<file path="config.mk">
export PLATFORM = ihp-sg13g2
export DESIGN_NAME = uart_rx
export DESIGN_NICKNAME = d
export VERILOG_FILES = /design/src/rtl/uart_pkg.sv /design/src/rtl/sync_2ff.sv /design/src/rtl/uart_rx.sv
export SDC_FILE = /design/constraint.sdc
export NUM_CORES = 1
export LEC_CHECK = 0
export BUFFER_PORTS_ARGS = -buffer_cell sg13g2_buf_1
export CAP_MARGIN = 10
export CORE_AREA = 20 20 112 106
export DETAILED_ROUTE_END_ITERATION = 7
export DIE_AREA = 0 0 132 126
export PLACE_DENSITY_LB_ADDON = 0.05
export SYNTH_ARGS = -nofsm -noshare
export SYNTH_HDL_FRONTEND = slang
export SYNTH_HIERARCHICAL = 1
export SYNTH_SLANG_ARGS = --single-unit
</file>
<file path="constraint.sdc">
create_clock -name clk -period 3 [get_ports clk]
set_input_delay 0.15 -clock clk [delete_from_list [all_inputs] [get_ports clk]]
set_output_delay 0.15 -clock clk [all_outputs]
set_load 0.01 [all_outputs]
</file>
<file path="src/rtl/uart_pkg.sv">
// uart_pkg: shared UART constants, receiver FSM state type and the
// bit-period helper used by uart_rx (and by uart_tx once it migrates).
package uart_pkg;

    localparam int UART_CLK_FREQ = 100_000_000;
    localparam int UART_BAUD     = 115_200;

    typedef enum logic [1:0] {
        IDLE,
        START,
        DATA,
        STOP
    } state_t;

    // Clocks per bit period, truncated (868 for the defaults).
    function automatic int clk_per_bit(input int clk_freq,
                                       input int baud);
        return clk_freq / baud;
    endfunction

endpackage

</file>
<file path="src/rtl/sync_2ff.sv">
// sync_2ff: two-flop synchronizer for one asynchronous input bit.
// Ports: clk, rst (sync, active high), d (async in), q (synced out).
// RST_VAL sets the value both flops take in reset.
module sync_2ff #(
    parameter logic RST_VAL = 1'b0
) (
    input  logic clk,
    input  logic rst,
    input  logic d,
    output logic q
);

    logic meta;

    always_ff @(posedge clk) begin
        if (rst) begin
            meta <= RST_VAL;
            q    <= RST_VAL;
        end else begin
            meta <= d;
            q    <= meta;
        end
    end

endmodule

</file>
<file path="src/rtl/uart_rx.sv">
// uart_rx: 8N1 UART receiver, LSB first, idle-high line.
// Ports: clk, rst (sync, active high), rx (async pin) ->
//   data[7:0] (last good byte), valid / frame_err (1-cycle pulses),
//   busy (start detected until back in IDLE).
// Build option: define UART_RX_MAJORITY_EN for 2-of-3 bit voting.
module uart_rx
    import uart_pkg::*;
#(
    parameter int CLK_FREQ = UART_CLK_FREQ,
    parameter int BAUD     = UART_BAUD
) (
    input  logic       clk,
    input  logic       rst,
    input  logic       rx,
    output logic [7:0] data,
    output logic       valid,
    output logic       frame_err,
    output logic       busy
);

    localparam int CLK_PER_BIT = clk_per_bit(CLK_FREQ, BAUD);
    localparam int CW          = $clog2(CLK_PER_BIT);

    localparam logic [CW-1:0] HALF_LOAD = CW'(CLK_PER_BIT / 2 - 1);
    localparam logic [CW-1:0] BIT_LOAD  = CW'(CLK_PER_BIT - 1);

    state_t        state;
    state_t        state_nx;
    logic [CW-1:0] cnt;
    logic [CW-1:0] cnt_nx;
    logic [2:0]    bit_idx;
    logic [2:0]    bit_idx_nx;
    logic [7:0]    shreg;
    logic [7:0]    shreg_nx;
    logic [7:0]    data_nx;
    logic          valid_nx;
    logic          ferr_nx;
    logic          busy_nx;

    logic rx_s;
    logic rx_prev;
    logic bit_val;
    logic fall;
    logic expire;

    sync_2ff #(
        .RST_VAL(1'b1)
    ) u_sync (
        .clk(clk),
        .rst(rst),
        .d  (rx),
        .q  (rx_s)
    );

`ifdef UART_RX_MAJORITY_EN
    // Vote over the last three rx_s samples (counter at 2, 1, 0),
    // so the decision still lands on the same expiry clock.
    logic rx_prev2;

    always_ff @(posedge clk) begin
        if (rst) begin
            rx_prev2 <= 1'b1;
        end else begin
            rx_prev2 <= rx_prev;
        end
    end

    assign bit_val = (rx_prev2 & rx_prev) |
                     (rx_prev2 & rx_s)    |
                     (rx_prev  & rx_s);
`else
    assign bit_val = rx_s;
`endif

    assign fall   = rx_prev & ~rx_s;
    assign expire = (cnt == '0);

    always_ff @(posedge clk) begin
        if (rst) begin
            rx_prev   <= 1'b1;
            state     <= IDLE;
            cnt       <= '0;
            bit_idx   <= '0;
            shreg     <= '0;
            data      <= '0;
            valid     <= 1'b0;
            frame_err <= 1'b0;
            busy      <= 1'b0;
        end else begin
            rx_prev   <= rx_s;
            state     <= state_nx;
            cnt       <= cnt_nx;
            bit_idx   <= bit_idx_nx;
            shreg     <= shreg_nx;
            data      <= data_nx;
            valid     <= valid_nx;
            frame_err <= ferr_nx;
            busy      <= busy_nx;
        end
    end

    always_comb begin
        state_nx   = state;
        cnt_nx     = cnt;
        bit_idx_nx = bit_idx;
        shreg_nx   = shreg;
        data_nx    = data;
        valid_nx   = 1'b0;
        ferr_nx    = 1'b0;

        if (state != IDLE && !expire) begin
            cnt_nx = cnt - 1'b1;
        end

        unique case (state)
            IDLE: begin
                if (fall) begin
                    state_nx = START;
                    cnt_nx   = HALF_LOAD;
                end
            end
            START: begin
                if (expire) begin
                    if (!bit_val) begin
                        state_nx   = DATA;
                        bit_idx_nx = '0;
                        cnt_nx     = BIT_LOAD;
                    end else begin
                        state_nx = IDLE;
                    end
                end
            end
            DATA: begin
                if (expire) begin
                    shreg_nx   = {bit_val, shreg[7:1]};
                    cnt_nx     = BIT_LOAD;
                    bit_idx_nx = bit_idx + 1'b1;
                    if (bit_idx == 3'd7) begin
                        state_nx = STOP;
                    end
                end
            end
            STOP: begin
                if (expire) begin
                    state_nx = IDLE;
                    if (bit_val) begin
                        data_nx  = shreg;
                        valid_nx = 1'b1;
                    end else begin
                        ferr_nx = 1'b1;
                    end
                end
            end
            default: state_nx = IDLE;
        endcase

        // Held through the pulse cycle so busy drops one clock later.
        busy_nx = (state_nx != IDLE) | valid_nx | ferr_nx;
    end

endmodule

</file>
; ---- Word level (Yosys, flattened, before mapping)
; Cells that the tools add are included.
; W data, S select, Z words.
[totals]
word_cells = 57
output_inout_bits = 11
register_bits = 37
inputBits = 3
[op_classes]
add_sub_neg = 2
n_bitwise = 4
n_reduce_logical = 10
n_mux = 23
eq_ne = 7
[ops]
columns = operator, count
row1 = $mux W10, 5
row2 = $pmux W10 S3, 1
row3 = $mux W2, 6
row4 = $logic_not A10 Y1, 1
row5 = $sub A10 B1 Y10 const B, 1
row6 = $mux W3, 3
row7 = $pmux W2 S4, 1
row8 = $mux W1, 6
row9 = $ne A2 B2 Y1 const B, 3
row10 = $pmux W3 S2, 1
row11 = $reduce_bool A2 Y1, 3
row12 = $eq A2 B2 Y1 const B, 2
row13 = $reduce_and A4 Y1, 1
row14 = $add A3 B1 Y3 const B, 1
row15 = $eq A3 B3 Y1 const B, 1
row16 = $reduce_and A3 Y1, 1
row17 = $eq A2 B1 Y1 const B, 1
row18 = $logic_not A2 Y1, 1
row19 = $or A1 B1 Y1, 2
row20 = $reduce_and A2 Y1, 1
row21 = $and A1 B1 Y1, 1
row22 = $logic_and A1 B1 Y1, 1
row23 = $logic_not A1 Y1, 1
row24 = $not A1 Y1, 1

; ---- Logic depth before layout (Yosys ltp)
; Gate-level depths: netlist of run 1.
[depth]
depth_word = 7
mapped_depth = 7

; ---- Modules after synthesis
; Netlist of run 1, hierarchy kept.
[by_module_without_submodules]
columns = mod, area_each_um2, instances, seq_area_each_um2, cells_each
row1 = uart_rx, 3196.9, 1, 1714.6, 192
row2 = sync_2ff, 123.4, 1, 98.0, 5

; ---- Worst setup path before layout of run 1
; Ideal clock, no wire load.
[synth_timing]
path_kind = flip-flop to flip-flop
startpoint = register cnt[0]
endpoint = register data[6]
t_arrival_ns = 1.021
path_stages_with_launch = 7
path_slack_ns = 1.852
required_ns = 2.874
cell_sequence = dfrbpq_1 > or4_1 > nor4_2 > and4_1 > buf_4 > nand2_1 > a21oi_1
[synth_between]
elab_chain_cells = 2
[synth_lines]
columns = element, line_no
row1 = "start, declared", uart_rx.sv:29  ; logic [CW-1:0] cnt;
row2 = "start signal, assigned", uart_rx.sv:92  ; cnt <= cnt_nx;
row3 = $logic_not A10 Y1, uart_rx.sv:76  ; assign expire = (cnt == '0);
row4 = $reduce_and A3 Y1 (no source line), --
row5 = "end signal, assigned", uart_rx.sv:95  ; data <= data_nx;
row6 = "end, declared", uart_rx.sv:15  ; output logic [7:0] data,
; No other way between the ends.
; A chain may end at the register's enable or synchronous reset.

; ---- Worst setup path in the final report of run 1
[layout_timing]
startpoint = register cnt[0]
endpoint = register cnt[0]
[layout_between]
elab_chain_cells = 7
elab_cells_between_ends = 10
[layout_lines]
columns = element, line_no
row1 = "parallel branches: the longest is 6 deep, another holds $sub A10 B1 Y10", --
row2 = $pmux W10 S3 *, uart_rx.sv:115  ; unique case (state)
; Mark *: on every way between the ends.

==> results of run 1 <==
==> metrics by stage <==
stage / total power, mW / cell area (um^2) / utilization, % / hold slack [ns]
6_report: 1.165 / 3778 / 49.55 / 0.08935
3_5_place_dp: 0.9459 / 3631 / 47.62 / 0.2904
2_1_floorplan: 0.9410 / 3574 / - / 0.2552
5_1_grt: 1.223 / 3778 / 49.55 / 0.08582
3_3_place_gp: 0.9405 / 3631 / 47.62 / 0.2819
4_1_cts: 1.173 / 3778 / 49.55 / 0.07958
==> power by group <==
part / internal, mW / switching (mW) / total (mW)
registers: 0.710 / 0.0225 / 0.732
logic: 0.0861 / 0.122 / 0.208
clock network: 0.113 / 0.112 / 0.225
total: 0.909 / 0.257 / 1.17
==> layout make-up <==
class | count | area, um^2
fillers | 460 | 3847
flip-flops and latches | 37 | 1813
multi-input cells | 144 | 1354
tie cells | 37 | 268.5
repair buffers | 24 | 174.2
clock buffers | 9 | 130.6
inverters | 4 | 21.77
clock inverters | 3 | 16.33
==> state kept, by name (all words and copies together) (netlist names) <==
register / flops
shreg: 8
cnt: 10
rx_prev: 1
state: 2
frame_err: 1
valid: 1
data: 8
u_sync/q: 1
u_sync/meta: 1
busy: 1
bit_idx: 3
==> worst min path at each step <==
stage | from | end | cells past startpoint
after floorplan | rx | u_sync/meta$_SDFF_PP1_ | 1
after global placement | u_sync/meta$_SDFF_PP1_ | u_sync/q$_SDFF_PP1_ | 1
after detailed placement | data[3]$_SDFFE_PP0P_ | data[3]$_SDFFE_PP0P_ | 2
after CTS | rx | u_sync/meta$_SDFF_PP1_ | 2
after global routing | rx | u_sync/meta$_SDFF_PP1_ | 2
final | rx | u_sync/meta$_SDFF_PP1_ | 2
==> placed cells by master, fill, tap and decap left out, types with 2 or more instances in the layout <==
cell / count
tiehi: 37
or2_1: 4
nor4_2: 2
o21ai_1: 6
mux2_1: 2
nor4_1: 4
nor2b_1: 6
xnor2_1: 4
a21oi_1: 28
or3_1: 2
nand2b_1: 5
inv_1: 7
and3_1: 2
and2_1: 4
or4_1: 2
nor2_1: 12
buf_4: 9
nand4_1: 4
buf_1: 24
nand3_1: 2
nor3_1: 7
dfrbpq_1: 37
nand2_1: 39
nor2b_2: 2
==> kinds of logic (layout without fill, tap and decap cells) <==
group | after synthesis | count (layout) | synth area share (%)
XOR/XNOR | 4 | 4 | 1.749
flip-flops | 37 | 37 | 54.59
multiplexers | 2 | 2 | 1.093
other | 2 | 37 | 0.4372
AO/OA/AOI/OAI | 36 | 36 | 10.05
AND/OR/NAND/NOR | 102 | 102 | 27.87
buffers and inverters | 14 | 40 | 4.208
==> routing by layer <==
metal   track usage [%]  wire, um  vias to the layer above  part of all wire (%)
Metal5                0         0                        -                     0
Metal4                0        40                        0                  0.78
Metal3            7.648      2390                       11                    47
Metal2            11.86      2688                      602                    53
Metal1                -         -                      785                     -
==> metrics.md, run 1 <==
| Metric | Value |
|---|---|
| Status | complete, no violations |
| Crit path max fanout | 8 |
| Post-CTS Setup Bufs | 0 |
| Worst Setup EP | cnt[0]$_SDFF_PP0_ |
| Sequential share of the synthesized area | a little over half |
| Hold Buf Count CTS | 0 |
| Reg2Reg Depth | 6 |
| Buf/Inv on CP | 1 |
| Count of final setup violators | 0 |
| Max-cap violations | 0 |
| Worst slew pin tran | 0.3632 ns |
| Die area | approximately 17000 um^2 |
| Non-filler cells, final | around 260 |
| Max-fanout violation count | 0 |
| CP Depth | 6 |
| Vias in the first global route | around 1.5k |
| Worst skew pair latency | 0.23 ns |
| Initial antenna violation count | 0 |
| Vias per cell | 5.419 |
| Yosys top cell by area | dfrbpq_1 |
| CP max stage delay | roughly 0.31 ns |
| Die height | between 100 and 150 um |
| Initial drt markers | 61 |
| DP HPWL | roughly 3900 um |
| Worst R2R Start | cnt[0]$_SDFF_PP0_ |
| IO Port Bufs | 13 |
| CP top delay family | simple AND/OR/NAND/NOR gates |
| Fin Clk Skew | 0.008752 ns |
| CTS Root Cell | buf_4 |
| Routed len/inst | roughly 20 um |
| Final Worst Setup Slack | 1.474 ns |
| Crit Path Class | reg -> reg |
| RePlAce Congestion | 0.4785 |
| Largest cells by area after synthesis | dfrbpq_1, nand2_1, a21oi_1 |
| Antenna diodes | 0 |
| Layout area overhead | 13.77% |
| Synthesized area | approximately 3300 um^2 |
| Synth cell types | 33 |
| Total grt overflow | 0 |
| Total negative slack | 0 ns |
| Crit path cell chain | or4_1 -> nor4_2 -> buf_1 -> nand2b_1 -> nor4_1 -> nor4_2 |
| VDD IR max | about 3500 uV |
| Most used cell, CP | nor4_2 |
| Crit path from | cnt[0]$_SDFF_PP0_ |
| Placeable core area | approximately 7600 um^2 |
| Die W | 132 um |
| Critical Path RT | between 3 and 4 ns |
| Critical path startpoint category | register |
| Global-route wire length before repair | 8575 um |
| Rows | 22 |
| Slowest cell on the critical path | nor4_2 |
| CTS Buf Count | 9 |
| Fmax | about 660 MHz |
| Worst-case clock buffer depth | 2 |
| Top FF cell, synth | dfrbpq_1 |
| CTS tree | done |
| Yosys top cell area share | between 50 and 60% |
| Worst EP arrival | between 1.5 and 2 ns |
| H-tree depth | 3 |
| Critical Path End Type | register |
| DRC violations left | 0 |
| Layout Nets | 260 |
| Rel. slew slack | roughly 86% |
| Clock transition at path regs | about 0.04 ns |
| Tightest Hold Check Type | in -> reg |
| Flop-to-flop setup slack | 1.47 ns |
| Synth top cells by count | nand2_1, dfrbpq_1, a21oi_1 |
| Drt first pass iters | 4 |
| Largest net degree at the start of global routing | 9 |
| FF+latch count, synth | 37 |
| LEAKAGE | around 250 nW |
| Mean cell area of the mapped netlist | between 15 and 20 um^2 |
| I/O pins | 14 |
| Mapped Cells | 197 |
| N_taps | 0 |
| Dominant cell by count in the synthesized netlist | nand2_1 |
| Drt total wl | between 5000 and 6000 um |
| Period utilisation layout | approximately half |
| Initial Utilization | ~44% |
| Via count | ~1.4k |
| Yosys warns | 4 |
| Post-cts resize count | 0 |
| Pre-CTS setup slack | 1.505 ns |
| Crit Reg-Reg Endpoint | cnt[0]$_SDFF_PP0_ |
| Final slew viol count | 0 |
| Power Dens Cells | ~310 nW/um^2 |
| Tot GR Track Use | under 10% |
| RSZ-0062 raised after global routing | false |
| DRT antenna net count | 0 |
| Final hold vios | 0 |
| Final min period | 1.526 ns |
| Fraction of layout cells with a size suffix above 1 | 6.202% |
| CTS sink count | 37 |
| Placed Cells | 246 |
Power figures use the tool's default switching activity.
==> run 2: changes to the inputs <==
==> constraint.sdc (replaced) <==
create_clock -name clk -period 1.3 [get_ports clk]
set_input_delay 0.065 -clock clk [delete_from_list [all_inputs] [get_ports clk]]
set_output_delay 0.065 -clock clk [all_outputs]
set_load 0.01 [all_outputs]
==> metrics.md, run 2 (synthesis gave the netlist of run 1 again) <==
| Metric | Value |
|---|---|
| Status | complete, no violations |
| Placed inst area | between 3000 and 4000 um^2 |
| CP max stage delay | approximately 0.23 ns |
| Clock transition at path regs | 0.04 ns |
| VDD IR max | slightly above 5000 uV |
| Most frequent cells in the layout | buf_1, tiehi, dfrbpq_1 |
| Worst skew pair latency | 0.22 ns |
| Power Dens Cells | ~700 nW/um^2 |
| Crit Reg-Reg Endpoint | state[0]$_SDFF_PP0_ |
| DP HPWL | between 4000 and 5000 um |
| Tightest Hold Check Type | in -> reg |
| Worst EP arrival | around 1.4 ns |
| H-tree depth | 3 |
| LEAKAGE | between 200 and 250 nW |
| Global-route wire length before repair | roughly 8700 um |
| Hold Slack | 0.02747 ns |
| Period utilisation layout | around 99% |
| Via count | between 1k and 1.5k |
| DRC violations left | 0 |
| Rel. slew slack | 90.15% |
| Critical Path RT | around 1.4 ns |
| Final min period | between 1 and 1.5 ns |
| Layout Nets | around 280 |
| Layout area overhead | 21.58% |
| Max-cap violations | 0 |
| Worst-case clock buffer depth | 2 |
| Critical path startpoint category | register |
| Vias in the first global route | roughly 1.5k |
| Rows | 22 |
| Largest net degree at the start of global routing | 9 |
| Initial antenna violation count | 0 |
| Fmax | roughly 780 MHz |
| DRT antenna net count | 0 |
| RePlAce Congestion | approximately 0.48 |
| Critical Path End Type | register |
| Crit path cell chain | or4_1 -> nor4_2 -> buf_2 -> buf_1 -> nand3_1 -> nor2b_1 -> a21oi_1 |
| Commonest non-fill, non-tap cell in the layout | buf_1 |
| Total grt overflow | 0 |
| Crit path from | cnt[3]$_SDFF_PP0_ |
| Reg2Reg Depth | 7 |
| Worst Setup EP | state[0]$_SDFF_PP0_ |
| Placed Cells | 259 |
| Top flop regs | cnt (10), data (8), shreg (8) |
| Final slew viol count | 0 |
| Crit path max fanout | 8 |
| Worst slew pin tran | around 0.25 ns |
| Most flop-heavy register | cnt |
| Crit Path Class | reg -> reg |
| Fin Clk Skew | just under 0.006 ns |
| Max FFs per register | 10 |
| Buf/Inv on CP | 2 |
| Non-filler cells, final | 277 |
| Hold Buf Count CTS | 0 |
| Initial drt markers | 58 |
| RSZ-0062 raised after global routing | true |
| N_taps | 0 |
| Count of final setup violators | 0 |
| CTS Root Cell | buf_4 |
| CTS sink count | 37 |
| Design Area, Final | roughly 4000 um^2 |
| Final hold vios | 0 |
| Drt total wl | around 5400 um |
| Die W | ~130 um |
| Pre-CTS setup slack | -0.005651 ns |
| Area of the multi-input gates | about 1400 um^2 |
| Flop-to-flop setup slack | 0.01 ns |
| Routed len/inst | about 19 um |
| Placeable core area | 7624 um^2 |
| Fraction of layout cells with a size suffix above 1 | between 10% and 20% |
| Die area | ~17000 um^2 |
| Initial Utilization | 43.55% |
| CTS tree | done |
| Final Worst Setup Slack | approximately 0.011 ns |
| Slowest cell on the critical path | or4_1 |
| Register area | about 1800 um^2 |
| IO Port Bufs | 13 |
| CP top delay family | simple AND/OR/NAND/NOR gates |
| CP Depth | 7 |
| Tot GR Track Use | roughly 4.7% |
| Max-fanout violation count | 0 |
| Antenna diodes | 0 |
| Drt first pass iters | 4 |
| I/O pins | 14 |
| Fillers | about 450 |
| Vias per cell | roughly 5.3 |
| Worst R2R Start | cnt[3]$_SDFF_PP0_ |
| Die height | between 100 and 150 um |
| CTS Buf Count | 9 |
## run 2: changes by cell type in the layout (fill, tap and decap cells not counted), sizes merged
cell  previous run  this run
buf             33        52
## run 2: cell type report
| type | instances | area share [%] |
|---|---|---|
| clock buffers | 9 | 3.236 |
| tie cells | 37 | 6.652 |
| flip-flops and latches | 37 | 44.99 |
| clock inverters | 3 | 0.4045 |
| repair buffers | 43 | 8.449 |
| inverters | 4 | 0.5393 |
| multi-input cells | 144 | 35.73 |
## run 2: worst min-delay path by stage
stage	cells after the start	start	to
5_1_grt	2	rx	u_sync/meta$_SDFF_PP1_
6_report	2	rx	u_sync/meta$_SDFF_PP1_
2_1_floorplan	1	rx	u_sync/meta$_SDFF_PP1_
3_3_place_gp	2	rx	u_sync/meta$_SDFF_PP1_
3_5_place_dp	2	rx	u_sync/meta$_SDFF_PP1_
4_1_cts	2	rx	u_sync/meta$_SDFF_PP1_
## run 2: timing repair
action	4_1_cts	5_1_grt
setup buffers	0	6
gates resized for setup	1	26
pin swaps	0	23
endpoints found under the setup margin	5	22
## run 2: report_power, final
group,internal [mW],switching (mW)
logic,0.327,0.354
clock network,0.260,0.261
registers,1.64,0.0316
## run 2: per-layer routing
metal   vias up  wire length [um]  GRT usage (%)
Metal5        -                 0              0
Metal4        0                76              0
Metal3       11              2519          7.776
Metal2      639              2763          11.52
Metal1      821                 -              -
## run 2: per-stage QoR
stage / utilization [%] / power (mW) / setup TNS, ns
after floorplan: - / 2.171 / 0
after global placement: 48.91 / 2.254 / 0
after detailed placement: 48.91 / 2.262 / -0.005651
after CTS: 50.86 / 2.797 / 0
after global routing: 52.95 / 3.032 / -0.6078
final: 52.95 / 2.874 / 0
==> run 3: changes to the inputs <==
--- a/config.mk
+++ b/config.mk
@@ -7,9 +7,11 @@
 export LEC_CHECK = 0
 export BUFFER_PORTS_ARGS = -buffer_cell sg13g2_buf_1
 export CAP_MARGIN = 10
-export CORE_AREA = 20 20 112 106
+export CELL_PAD_IN_SITES_DETAIL_PLACEMENT = 1
+export CELL_PAD_IN_SITES_GLOBAL_PLACEMENT = 1
+export CORE_AREA = 20 20 114 108
 export DETAILED_ROUTE_END_ITERATION = 7
-export DIE_AREA = 0 0 132 126
+export DIE_AREA = 0 0 134 128
 export PLACE_DENSITY_LB_ADDON = 0.05
 export SYNTH_ARGS = -nofsm -noshare
 export SYNTH_HDL_FRONTEND = slang
==> metrics.md, run 3 (synthesis gave the netlist of run 1 again) <==
| Metric | Value |
|---|---|
| Worst R2R Start | cnt[0]$_SDFF_PP0_ |
| Final Worst Setup Slack | roughly 0.020 ns |
| Period utilisation layout | ~100% |
| VDD IR max | around 8100 uV |
| Commonest non-fill, non-tap cell in the layout | tiehi |
| CP max stage delay | roughly 0.24 ns |
| H-tree depth | 3 |
| Switching pwr | 0.6682 mW |
| Tightest Hold Check Type | in -> reg |
| Max-cap violations | 0 |
| CTS sink count | 37 |
| Initial antenna violation count | 0 |
| Pre-CTS setup slack | ~0.0057 ns |
| Rel. slew slack | 88.20% |
| Critical Path RT | about 1.4 ns |
| Die area | between 15000 and 20000 um^2 |
| RePlAce Congestion | ~0.46 |
| Final slew viol count | 0 |
| Tot GR Track Use | under 10% |
| Crit path max fanout | 8 |
| Status | complete, no violations |
| CTS Root Cell | buf_4 |
| Vias per cell | between 5 and 6 |
| Final hold vios | 0 |
| Antenna diodes | 0 |
| Clock Power Share | 18.0% |
| I/O pins | 14 |
| Switch share | between 20% and 30% |
| Clock transition at path regs | around 0.040 ns |
| Die W | approximately 130 um |
| Vias in the first global route | between 1.5k and 2k |
| N_taps | 0 |
| DP HPWL | roughly 4500 um |
| Critical Path End Type | register |
| Fmax | between 700 and 800 MHz |
| Worst EP arrival | 1.38 ns |
| Global-route wire length before repair | between 9000 and 10000 um |
| Fin Clk Skew | roughly 0.005 ns |
| Die height | about 130 um |
| Drt total wl | between 5000 and 6000 um |
| Via count | between 1k and 1.5k |
| DRT antenna net count | 0 |
| Max FFs per register | 10 |
| Largest net degree at the start of global routing | 9 |
| Routed len/inst | between 20 and 25 um |
| Internal power | between 2 and 2.5 mW |
| Crit Path Class | reg -> reg |
| Most flop-heavy register | cnt |
| Worst slew pin tran | between 0.2 and 0.3 ns |
| Fraction of layout cells with a size suffix above 1 | 15.44% |
| Placeable core area | roughly 7800 um^2 |
| DRC violations left | 0 |
| Drt first pass iters | 4 |
| Busiest grt layer | Metal2 |
| GR Util Metal4 | 0% |
| IO Port Bufs | 13 |
| RSZ-0062 raised after global routing | true |
| Flop pwr share | around 58% |
| Metal2 usage | ~12% |
| Layout Nets | around 270 |
| Most frequent cells in the layout | tiehi, nand2_1, dfrbpq_1 |
| Critical path startpoint category | register |
| Hold path start | rst |
| Initial Utilization | roughly 43% |
| Comb pwr share | approximately 24% |
| Top flop regs | cnt (10), data (8), shreg (8) |
| Max-fanout violation count | 0 |
| Final min period | roughly 1.3 ns |
| Power Dens Cells | approximately 730 nW/um^2 |
| Initial drt markers | 84 |
| Total negative slack | 0 ns |
| CTS Buf Count | 9 |
| Worst-case clock buffer depth | 2 |
| Total grt overflow | 0 |
| Most used cell, CP | nand2_1 |
| LEAKAGE | around 220 nW |
| Layout area overhead | 20.11% |
| Crit path from | cnt[0]$_SDFF_PP0_ |
| CTS tree | done |
| Rows | 22 |
| Slowest cell on the critical path | or4_1 |
| Crit path cell chain | or4_1 -> nor4_2 -> buf_4 -> buf_2 -> nand2_1 -> nand2_1 -> a21oi_1 |
| Metal3 global-route usage | under 10% |
| Count of final setup violators | 0 |
| Worst skew pair latency | 0.23 ns |
[run 3: critical path, delay by kind of cell, from the launching register on]
kind	cells	cell delay, ns
AO/OA/AOI/OAI	1	0.07
flip-flops	1	0.19
buffers and inverters	2	0.29
AND/OR/NAND/NOR	4	0.60
[run 3: worst paths after layout]
| check | slack [ns] | endpoint | cells past startpoint |
|---|---|---|---|
| setup / recovery | 0.02 | state[1]$_SDFF_PP0_ | 7 |
| hold / removal | 0.07 | bit_idx[0]$_SDFFE_PP0P_ | 2 |
| setup reg to reg | 0.02 | state[1]$_SDFF_PP0_ | 7 |
| hold reg to reg | 0.30 | data[7]$_SDFFE_PP0P_ | 2 |
[run 3: per-stage QoR]
stage	utilization (%)	cells	cell area (um^2)	hold slack, ns	power [mW]
floorplan	-	232	3574	0.1702	2.171
global placement	47.65	256	3709	0.2403	2.255
detailed placement	47.65	256	3709	0.2359	2.276
CTS	49.77	269	3874	0.06931	2.810
global route	51.24	272	3988	0.08202	3.038
finish	51.24	272	3988	0.06727	2.913
[run 3: power groups by stage]
| stage | Sequential [mW] | Combinational [mW] | Clock (mW) |
|---|---|---|---|
| CTS | 1.67 | 0.592 | 0.546 |
| floorplan | 1.70 | 0.476 | 0 |
| global route | 1.68 | 0.766 | 0.588 |
| global placement | 1.68 | 0.570 | 0 |
| detailed placement | 1.69 | 0.585 | 0 |
| finish | 1.68 | 0.709 | 0.524 |
[run 3: layout make-up]
type / count / area [um^2]
timing repair buffer: 38 / 319.3
tie: 37 / 268.5
clock buffer: 9 / 130.6
clock inverter: 3 / 16.33
fill: 544 / 3796
multi-input combinational: 144 / 1410
inverter: 4 / 21.77
sequential: 37 / 1822
[run 3: timing repair]
action,4_1_cts,5_1_grt
endpoints found under the setup margin,2,29
endpoints found under the hold margin,1,0
gates cloned,0,0
pin swaps,0,15
hold buffers,1,0
resized for setup,1,24
setup buffers,0,3
[run 3: routing by layer]
| layer | vias to the layer above | wire, um | share of wire, % |
|---|---|---|---|
| Metal5 | - | 0 | 0 |
| Metal4 | 0 | 21 | 0.36 |
| Metal3 | 8 | 2770 | 47 |
| Metal2 | 671 | 3072 | 52 |
| Metal1 | 811 | - | - |
